==> config.mk <==
export PLATFORM = ihp-sg13g2
export DESIGN_NAME = block_loader
export DESIGN_NICKNAME = d
export VERILOG_FILES = /design/src/rtl/block_pkg.sv /design/src/rtl/block_bank.sv /design/src/rtl/block_loader.sv
export SDC_FILE = /design/constraint.sdc
export NUM_CORES = 1
export LEC_CHECK = 0
export ABC_CLOCK_PERIOD_IN_PS = 2200
export BUFFER_PORTS_ARGS = -buffer_cell sg13g2_buf_2
export CAP_MARGIN = 10
export CORE_UTILIZATION = 40
export CTS_CLUSTER_DIAMETER = 60
export DETAILED_ROUTE_END_ITERATION = 6
export GPL_TIMING_DRIVEN = 0
export RECOVER_POWER = 50
export SLEW_MARGIN = 10
export SYNTH_ARGS = -nofsm -noshare
export SYNTH_HDL_FRONTEND = slang
export SYNTH_HIERARCHICAL = 1
export SYNTH_SLANG_ARGS = --single-unit
==> constraint.sdc <==
create_clock -name clk -period 2.2 [get_ports clk]
set_input_delay 0.44 -clock clk [delete_from_list [all_inputs] [get_ports clk]]
set_output_delay 0.44 -clock clk [all_outputs]
set_load 0.02 [all_outputs]
==> src/rtl/block_pkg.sv <==
// Shared geometry, pixel/block types and per-bank state for the block loader.
package block_pkg;
    localparam int PIXEL_W      = 4;
    localparam int BLOCK_DIM    = 4;
    localparam int BLOCK_PIXELS = BLOCK_DIM * BLOCK_DIM;
    localparam int ROW_W        = $clog2(BLOCK_DIM);
    localparam int IDX_W        = 2 * ROW_W;

    typedef logic [PIXEL_W-1:0] pixel_t;
    typedef pixel_t [BLOCK_DIM-1:0][BLOCK_DIM-1:0] block_t;
    typedef logic [IDX_W-1:0] idx_t;

    typedef enum logic [1:0] {
        BANK_FILLING,
        BANK_FULL,
        BANK_HELD
    } bank_state_e;
endpackage

==> src/rtl/block_bank.sv <==
// One block of pixel registers written in row-major order, one pixel per cycle.
// full sets on the write to the last index and stays set until free_bank.
module block_bank
    import block_pkg::*;
(
    input  logic   clk,
    input  logic   rst,
    input  logic   wr_en,
    input  idx_t   wr_idx,
    input  pixel_t wr_pixel,
    input  logic   free_bank,
    output block_t pixels,
    output logic   full
);
    always_ff @(posedge clk) begin
        if (rst) begin
            pixels <= '0;
            full   <= 1'b0;
        end else begin
            if (wr_en) begin
                pixels[wr_idx[IDX_W-1:ROW_W]][wr_idx[ROW_W-1:0]] <= wr_pixel;
            end
            if (free_bank) begin
                full <= 1'b0;
            end else if (wr_en && (wr_idx == idx_t'(BLOCK_PIXELS - 1))) begin
                full <= 1'b1;
            end
        end
    end
endmodule

==> src/rtl/block_loader.sv <==
// Assembles serial pixels into blocks; load_enable one cycle after the last pixel, pixel_ready low while no bank is free.
// BLOCK_LOADER_PINGPONG_EN: two alternating fill banks so filling overlaps the held block; otherwise one bank.
module block_loader #(
    parameter int PIXEL_W   = block_pkg::PIXEL_W,
    parameter int BLOCK_DIM = block_pkg::BLOCK_DIM
) (
    input  logic                                           clk,
    input  logic                                           rst,
    input  logic [PIXEL_W-1:0]                             pixel_in,
    input  logic                                           pixel_valid,
    output logic                                           pixel_ready,
    input  logic                                           block_done,
    output logic [BLOCK_DIM-1:0][BLOCK_DIM-1:0][PIXEL_W-1:0] block_pixels,
    output logic                                           load_enable,
    output logic                                           busy,
    output logic [15:0]                                    block_count
);
    import block_pkg::*;

`ifdef BLOCK_LOADER_PINGPONG_EN
    localparam bit PINGPONG = 1'b1;
    localparam int NB       = 2;
`else
    localparam bit PINGPONG = 1'b0;
    localparam int NB       = 1;
`endif

    bank_state_e     st [NB];
    bank_state_e     st_nxt [NB];
    block_t          bank_pix [NB];
    logic [NB-1:0]   bank_full;
    logic [NB-1:0]   bank_wr;
    logic [NB-1:0]   bank_free;
    logic [NB-1:0]   held;
    logic [NB-1:0]   held_nxt;
    logic [NB-1:0]   full_nxt;
    idx_t            fill_cnt;
    logic            fill_sel;
    logic            fill_sel_nxt;
    logic            accept;
    logic            last;
    logic            load;
    logic            load_sel;
    logic            ready_nxt;

`ifdef BLOCK_LOADER_PINGPONG_EN
    for (genvar b = 0; b < NB; b++) begin : g_bank
        block_bank u_bank (
            .clk       (clk),
            .rst       (rst),
            .wr_en     (bank_wr[b]),
            .wr_idx    (fill_cnt),
            .wr_pixel  (pixel_in),
            .free_bank (bank_free[b]),
            .pixels    (bank_pix[b]),
            .full      (bank_full[b])
        );
    end

    // Separate output register: the freed bank refills while the next block is still held.
    always_ff @(posedge clk) begin
        if (rst) begin
            block_pixels <= '0;
        end else if (load) begin
            block_pixels <= bank_pix[load_sel];
        end
    end
`else
    block_bank u_bank (
        .clk       (clk),
        .rst       (rst),
        .wr_en     (bank_wr[0]),
        .wr_idx    (fill_cnt),
        .wr_pixel  (pixel_in),
        .free_bank (bank_free[0]),
        .pixels    (bank_pix[0]),
        .full      (bank_full[0])
    );

    // Bank is not written while held, so it is stable whenever busy is high.
    assign block_pixels = bank_pix[0];
`endif

    always_comb begin
        accept   = pixel_valid && pixel_ready;
        last     = accept && (fill_cnt == idx_t'(BLOCK_PIXELS - 1));
        load     = 1'b0;
        load_sel = 1'b0;
        for (int b = 0; b < NB; b++) begin
            held[b]      = (st[b] == BANK_HELD);
            bank_wr[b]   = accept && (fill_sel == 1'(b));
            bank_free[b] = block_done && held[b];
            full_nxt[b]  = (bank_full[b] && !bank_free[b]) || (last && (fill_sel == 1'(b)));
        end
        held_nxt = held & ~bank_free;
        // Issue only when nothing remains held downstream, in the same edge that frees it.
        if (held_nxt == '0) begin
            for (int b = NB - 1; b >= 0; b--) begin
                if (full_nxt[b]) begin
                    load     = 1'b1;
                    load_sel = 1'(b);
                end
            end
        end
        if (load) begin
            held_nxt[load_sel] = 1'b1;
        end
        fill_sel_nxt = (PINGPONG && last) ? !fill_sel : fill_sel;
        for (int b = 0; b < NB; b++) begin
            if (!full_nxt[b]) begin
                st_nxt[b] = BANK_FILLING;
            end else if (held_nxt[b]) begin
                st_nxt[b] = BANK_HELD;
            end else begin
                st_nxt[b] = BANK_FULL;
            end
        end
        ready_nxt = (st_nxt[fill_sel_nxt] == BANK_FILLING);
    end

    always_ff @(posedge clk) begin
        if (rst) begin
            for (int b = 0; b < NB; b++) begin
                st[b] <= BANK_FILLING;
            end
            fill_cnt    <= '0;
            fill_sel    <= 1'b0;
            pixel_ready <= 1'b0;
            load_enable <= 1'b0;
            busy        <= 1'b0;
            block_count <= '0;
        end else begin
            for (int b = 0; b < NB; b++) begin
                st[b] <= st_nxt[b];
            end
            if (accept) begin
                fill_cnt <= fill_cnt + 1'b1;
            end
            fill_sel    <= fill_sel_nxt;
            pixel_ready <= ready_nxt;
            load_enable <= load;
            busy        <= |held_nxt;
            if (load) begin
                block_count <= block_count + 16'd1;
            end
        end
    end
endmodule

==> impl_metrics.yaml, run 1 <==
hold_path:
  hold_path.class: "input port to register"
  min_delay_worst_endpoint: "block_count[0]"
  min-delay-start: "rst"
  hold_path_depth: 3
cells_and_area:
  nNetsFinal: 591
  final_cell_count_no_fill: 588
  postLayoutCoreUtil: 0.507
  final_standard_cell_area_without_fillers_um2: 9500
  leading_cell_type_in_the_layout_fill_and_taps_excluded: "buf_1"
  mostFrequentLayoutCells: "107 x buf_1, 89 x dfrbpq_1, 89 x tiehi, 68 x nor2b_1, 67 x mux2_1"
  antenna_cells: 0
  areaGrowthSynthToFinish_pct: 24.0
  final_layout_size_suffix_gt1_frac: 0.0935
power_and_ir_drop:
  power.leakage_nw: 613
  total_power_mw: 3.27
  worst_ir_drop_on_vdd_mv: 5.71
  power_per_cell_area_nw_per_um2: 344
clocking:
  postCtsResizedCells: 0
  number_of_buffers_added_to_fix_hold_violations_after_cts: 0
  htree_num_levels: 4
  cts_sinks: 89
  clk_path_buf_depth: 2
  post-cts-setup-buffers: 0
  clockRootBuffer: "buf_4"
  clkSlewWorstSetupHoldPaths_ps: 40
  worst_skew_pair.late_latency_ps: 340
  tritoncts: "done"
  numCtsBuffers: 17
critical_path:
  r2r-end: "block_count[10]"
  regToRegStartpoint: "fill_cnt[1]"
  setup_cp_type: "register to register"
  critPathArrivalTime_ps: 1850
  critical_path_peak_fanout: 8
  ff2ff_path_depth: 7
  timing.reg2reg.setup_slack_ps: 560
  start_kind: "register"
  critical_path.endpoint_type: "register"
  cp_data_required_time_ps: 2410
route:
  routedWlPerCell_um: 24.5
  drt_iter0_drc: 86
  route.antenna.remaining_nets: 0
  via_count: 2970
  wl_um: 14400
  drcViolationCount: 0
  drt-vias-per-instance: 5.05
  detailedRoute.firstPassIterationCount: 4
yosys:
  ys_ff_latch: 89
  ys_seq_area_frac: 0.569
  yosys_warnings: 4
  postSynthCellCount: 370
  mappedNetlistArea_um2: 7660
  syn_area_per_cell_um2: 20.7
  yosys.cell_types.count: 31
floorplanning:
  chipWidth_um: 173
  std_cell_rows: 36
  fp.coreArea_um2: 18700
  floorplan.tapcells: 0
  initial_utilization: 0.408
  floorplan_die_height_um: 173
  boundary_pins: 91
  die_area_um2: 30100
placement:
  placement.io_buffers: 89
  dp_hpwl_um: 11400
  numPlacedInstances: 564
  preCtsSetupSlack_ps: 411
  placedInstanceArea_um2: 9230
  gp_congestion: 0.516
global_route:
  grt_antenna_before_repair: 0
  globalRouteTotalUtil: 0.0671
  maximum_number_of_pins_on_one_net_before_global_route_repair: 17
  global_route_wire_length_before_repair_um: 22500
  grt.overflow.total: 0
  grt_pass1_vias: 3252
timing:
  fin_crit_sh: 0.745
  fin_worst_hold_slack_ps: 302
  final.setup_skew_ps: 4.83
  finalSetupViolations: 0
  rsz0062_at_grt: "false"
  final.min_clock_period_ps: 1640
  fmax_mhz: 610
  fin_setup_tns_ps: 0
  worst-slew-pin-transition_ps: 401
  finalHoldViolations: 0
  slew-limit-headroom: 0.840
  final_critical_path_setup_slack_ps: 561
  slew_violations: 0
  fanout_violations: 1
run:
  max_cap_viol_count: 0
run_status:
  violations: "max-fanout violations"
  outcome: "complete, but fails checks"
==> area by class of cell <==
class                           instances  area, um^2
Clock buffer                           17         392
Tie cell                               89         646
Multi-Input combinational cell        249        3020
Sequential cell                        89        4360
Fill cell                            1121        9250
Clock inverter                          7        38.1
Buffer                                 21         189
Inverter                                9        49.0
Timing Repair Buffer                  107         804
==> state kept, by name, indices dropped and copies added (netlist names) <==
register,cells
block_count,16
busy,1
fill_cnt,4
load_enable,1
pixel_ready,1
st,1
u_bank/full,1
u_bank/pixels,64
==> kinds of logic (layout without fill, tap and decap cells) <==
family,after synthesis,count (layout),synth area share
simple gates,149,149,0.191
flops,89,89,0.569
mux,67,67,0.159
buf+inv,30,161,0.0332
compound gates,25,25,0.0301
xor+xnor,8,8,0.0152
other cells,2,89,0.00190
==> worst max-delay path, cell delays in order (launching register included) <==
cell and delay, ps:
dfrbpq_1 270, nand4_1 140, o21ai_1 290, o21ai_1 290, buf_4 140, buf_1 150
or3_1 160, a21oi_1 70
==> routing by layer <==
| layer | routed length, um | share of wire | global-route usage | vias up |
|---|---|---|---|---|
| Metal4 | 76 | 0.0053 | 0 | 0 |
| Metal2 | 8230 | 0.57 | 0.176 | 1292 |
| Metal3 | 6120 | 0.42 | 0.101 | 16 |
| Metal5 | 0 | 0 | 0 | - |
| Metal1 | - | - | - | 1662 |
==> how the worst max path moves through the flow <==
stage / from / end / slack, ps / depth (start not counted)
final: fill_cnt[1] / block_count[10] / 560 / 7
after floorplan: pixel_valid / block_count[11] / 820 / 6
after detailed placement: pixel_valid / block_count[10] / 410 / 8
after global routing: fill_cnt[0] / block_count[9] / 460 / 7
after CTS: fill_cnt[1] / block_count[10] / 610 / 7
after global placement: pixel_valid / block_count[10] / 540 / 7
==> synth_stat cells, drive strengths merged <==
cell type  number  area share
and3            1      0.0017
buf            21       0.027
inv             9      0.0064
or3             7       0.012
nand3b          4      0.0066
and4            2      0.0043
xnor2           3      0.0057
or2             2      0.0024
dfrbpq         89        0.57
nand2           8      0.0076
a21oi          10       0.012
mux2           67        0.16
o21ai          13       0.015
nand3           7      0.0083
nand4           6      0.0085
nor2           17       0.016
nor3            7       0.012
nor4            2      0.0057
a22oi           2      0.0028
or4             1      0.0019
and2            5      0.0059
nand2b          5      0.0059
nor2b          75       0.092
tiehi           2      0.0019
xor2            5      0.0095
==> power breakdown <==
part	internal, mW	total (mW)	switching [mW]
clock network	0.558	0.966	0.407
logic	0.0304	0.101	0.0701
registers	2.20	2.20	0.00478
total	2.79	3.27	0.482
Note: power is estimated with default switching activity, not from simulation.
==> inputs of run 2 (changes only) <==
- ABC_AREA: unset -> 1
- ABC_CLOCK_PERIOD_IN_PS: 2200 -> 1600
- clock period: 2.2 -> 1.6 ns (I/O delays scaled with it)
==> impl_metrics.yaml, run 2 <==
route:
  route.antenna.remaining_nets: 0
  via_count: 3742
  drt_iter0_drc: 232
  drt-vias-per-instance: 5.01
  routedWlPerCell_um: 21.6
  detailedRoute.firstPassIterationCount: 4
  drcViolationCount: 0
  wl_um: 16100
timing:
  final.min_clock_period_ps: 1480
  fin_setup_tns_ps: 0
  fanout_violations: 1
  finalHoldViolations: 0
  final.setup_skew_ps: 2.92
  worst-slew-pin-transition_ps: 276
  fmax_mhz: 678
  slew-limit-headroom: 0.890
  finalSetupViolations: 0
  fin_crit_sh: 0.922
  slew_violations: 0
  final_critical_path_setup_slack_ps: 124
critical_path:
  critPathArrivalTime_ps: 1650
  start_kind: "register"
  critical_path.endpoint_type: "register"
  r2r-end: "block_count[15]"
  cp_data_required_time_ps: 1780
  critical_path_peak_fanout: 7
  timing.reg2reg.setup_slack_ps: 120
  ff2ff_path_depth: 10
  setup_cp_type: "register to register"
  regToRegStartpoint: "fill_cnt[3]"
clocking:
  worst_skew_pair.late_latency_ps: 290
  tritoncts: "done"
  clk_path_buf_depth: 2
  clockRootBuffer: "buf_8"
  htree_num_levels: 4
  number_of_buffers_added_to_fix_hold_violations_after_cts: 0
  clkSlewWorstSetupHoldPaths_ps: 30
  cts_sinks: 89
  numCtsBuffers: 17
cells_and_area:
  multiInputGateArea_um2: 2920
  regMostFlops: "u_bank/pixels"
  fillerInstances: 1107
  nNetsFinal: 750
  antenna_cells: 0
  final_layout_size_suffix_gt1_frac: 0.202
  areaGrowthSynthToFinish_pct: 33.5
  leading_cell_type_in_the_layout_fill_and_taps_excluded: "buf_2"
  largest_reg_flops: 64
  mostFrequentLayoutCells: "102 x buf_2, 99 x nor2_1, 89 x tiehi, 85 x dfrbpq_1, 82 x nand2_1"
  seq_area_um2: 4370
  layout_top_registers: "u_bank/pixels x64, block_count x16, fill_cnt x4"
global_route:
  grt_antenna_before_repair: 0
  grt.overflow.total: 0
  global_route_wire_length_before_repair_um: 25700
  globalRouteTotalUtil: 0.0751
  grt_pass1_vias: 3857
  maximum_number_of_pins_on_one_net_before_global_route_repair: 17
placement:
  gp_congestion: 0.498
  dp_hpwl_um: 12700
  preCtsSetupSlack_ps: -159
  placement.io_buffers: 90
floorplanning:
  die_area_um2: 30300
  initial_utilization: 0.410
  floorplan_die_height_um: 174
  fp.coreArea_um2: 18900
  floorplan.tapcells: 0
  boundary_pins: 91
  std_cell_rows: 36
  chipWidth_um: 174
yosys:
  synth_area_leader_cell: "dfrbpq_1"
  synth_top_cells_by_area: "dfrbpq_1 56%, nor2_1 9.4%, nand2_1 7.7%"
  yosys.area_share.xor_xnor: 0
  yosys_warnings: 4
  yosys.cell_types.count: 23
  synth-compound-area-share: 0.0223
  ys_seq_area_frac: 0.563
  yosys.area_share.simple: 0.354
  ys_ff_latch: 89
  post_synth_mux_area_share: 0
  netlist_top_cells_count: "100 x nor2_1, 89 x dfrbpq_1, 82 x nand2_1, 45 x nor3_1, 44 x nand3_1"
  syn_area_per_cell_um2: 15.5
  synthDominantCellAreaShare: 0.563
  postSynthCellCount: 498
  mappedNetlistArea_um2: 7740
  synth.most_common_cell: "nor2_1"
  yosys_most_used_dff: "dfrbpq_1"
  main_combinational_cell_family_by_area_after_synthesis: "simple AND/OR/NAND/NOR gates"
hold_path:
  hold_path.class: "input port to register"
  min-delay-start: "block_done"
  hold_path_depth: 4
  min_delay_worst_endpoint: "u_bank/full"
run_status:
  outcome: "complete, but fails checks"
  violations: "max-fanout violations"
power_and_ir_drop:
  power_per_cell_area_nw_per_um2: 524
  power.leakage_nw: 582
  total_power_mw: 5.41
  worst_ir_drop_on_vdd_mv: 13.9
run:
  max_cap_viol_count: 0
-- run 2: cell count changes after synthesis, sizes merged, moves of 23 or more --
cell / delta
nor2: +87
nand3: +37
mux2: -67
inv: +23
nor2b: -49
nor3: +41
nand2: +82
-- run 2: kinds of logic after synthesis --
group / count (synthesis)
flops: 89
compound gates: 19
other cells: 2
simple gates: 332
buf+inv: 56
-- run 2: routing by layer --
metal,vias up,GRT usage,wire (um)
Metal3,58,0.112,6850
Metal1,2061,-,-
Metal2,1623,0.199,8890
Metal5,-,0,0
Metal4,0,0,390
-- run 2: cell type report --
| cell class | count | area share |
|---|---|---|
| Buffer | 24 | 0.0258 |
| Tie cell | 89 | 0.0625 |
| Clock buffer | 17 | 0.0725 |
| Timing Repair Buffer | 138 | 0.113 |
| Clock inverter | 7 | 0.00368 |
| Sequential cell | 89 | 0.422 |
| Inverter | 32 | 0.0181 |
| Multi-Input combinational cell | 351 | 0.282 |
-- run 2: power breakdown --
group          total (mW)  internal [mW]  switching, mW
Clock                2.20           1.51          0.688
Sequential           3.04           3.03        0.00586
Combinational       0.180         0.0597          0.120
Total                5.41           4.60          0.815
-- run 2: worst max-delay path, stage by stage, from the launching register on --
cell and delay [ps]:
dfrbpq_1 270, nand3_1 160, nand2_2 80, nand2_2 80, nor3_2 150, nand4_1 110, buf_2 120, nor3_2 150
nand2_1 100, nand2b_1 50, nor2b_2 90
-- run 2: what timing repair did --
action	CTS	global route
cloned	0	0
pin swaps	1	8
endpoints found under the hold margin	0	0
setup buffers	1	24
resized for setup	0	5
setup endpoints to repair	2	6
-- run 2: worst max-delay path by stage --
stage | startpoint | end
6_report | fill_cnt[3] | block_count[15]
5_1_grt | pixel_ready | block_count[14]
4_1_cts | fill_cnt[2] | block_count[13]
3_5_place_dp | pixel_valid | block_count[13]
3_3_place_gp | pixel_valid | block_count[15]
2_1_floorplan | pixel_valid | block_count[15]
-- run 2: metrics by stage --
stage / hold slack [ps] / std cells / util / instance area (um^2)
final: 246 / 747 / 0.548 / 10300
after global routing: 260 / 747 / 0.548 / 10300
after detailed placement: 283 / 698 / 0.496 / 9360
after global placement: 277 / 675 / 0.487 / 9190
after CTS: 231 / 723 / 0.538 / 10200
after floorplan: 285 / 585 / - / 8380
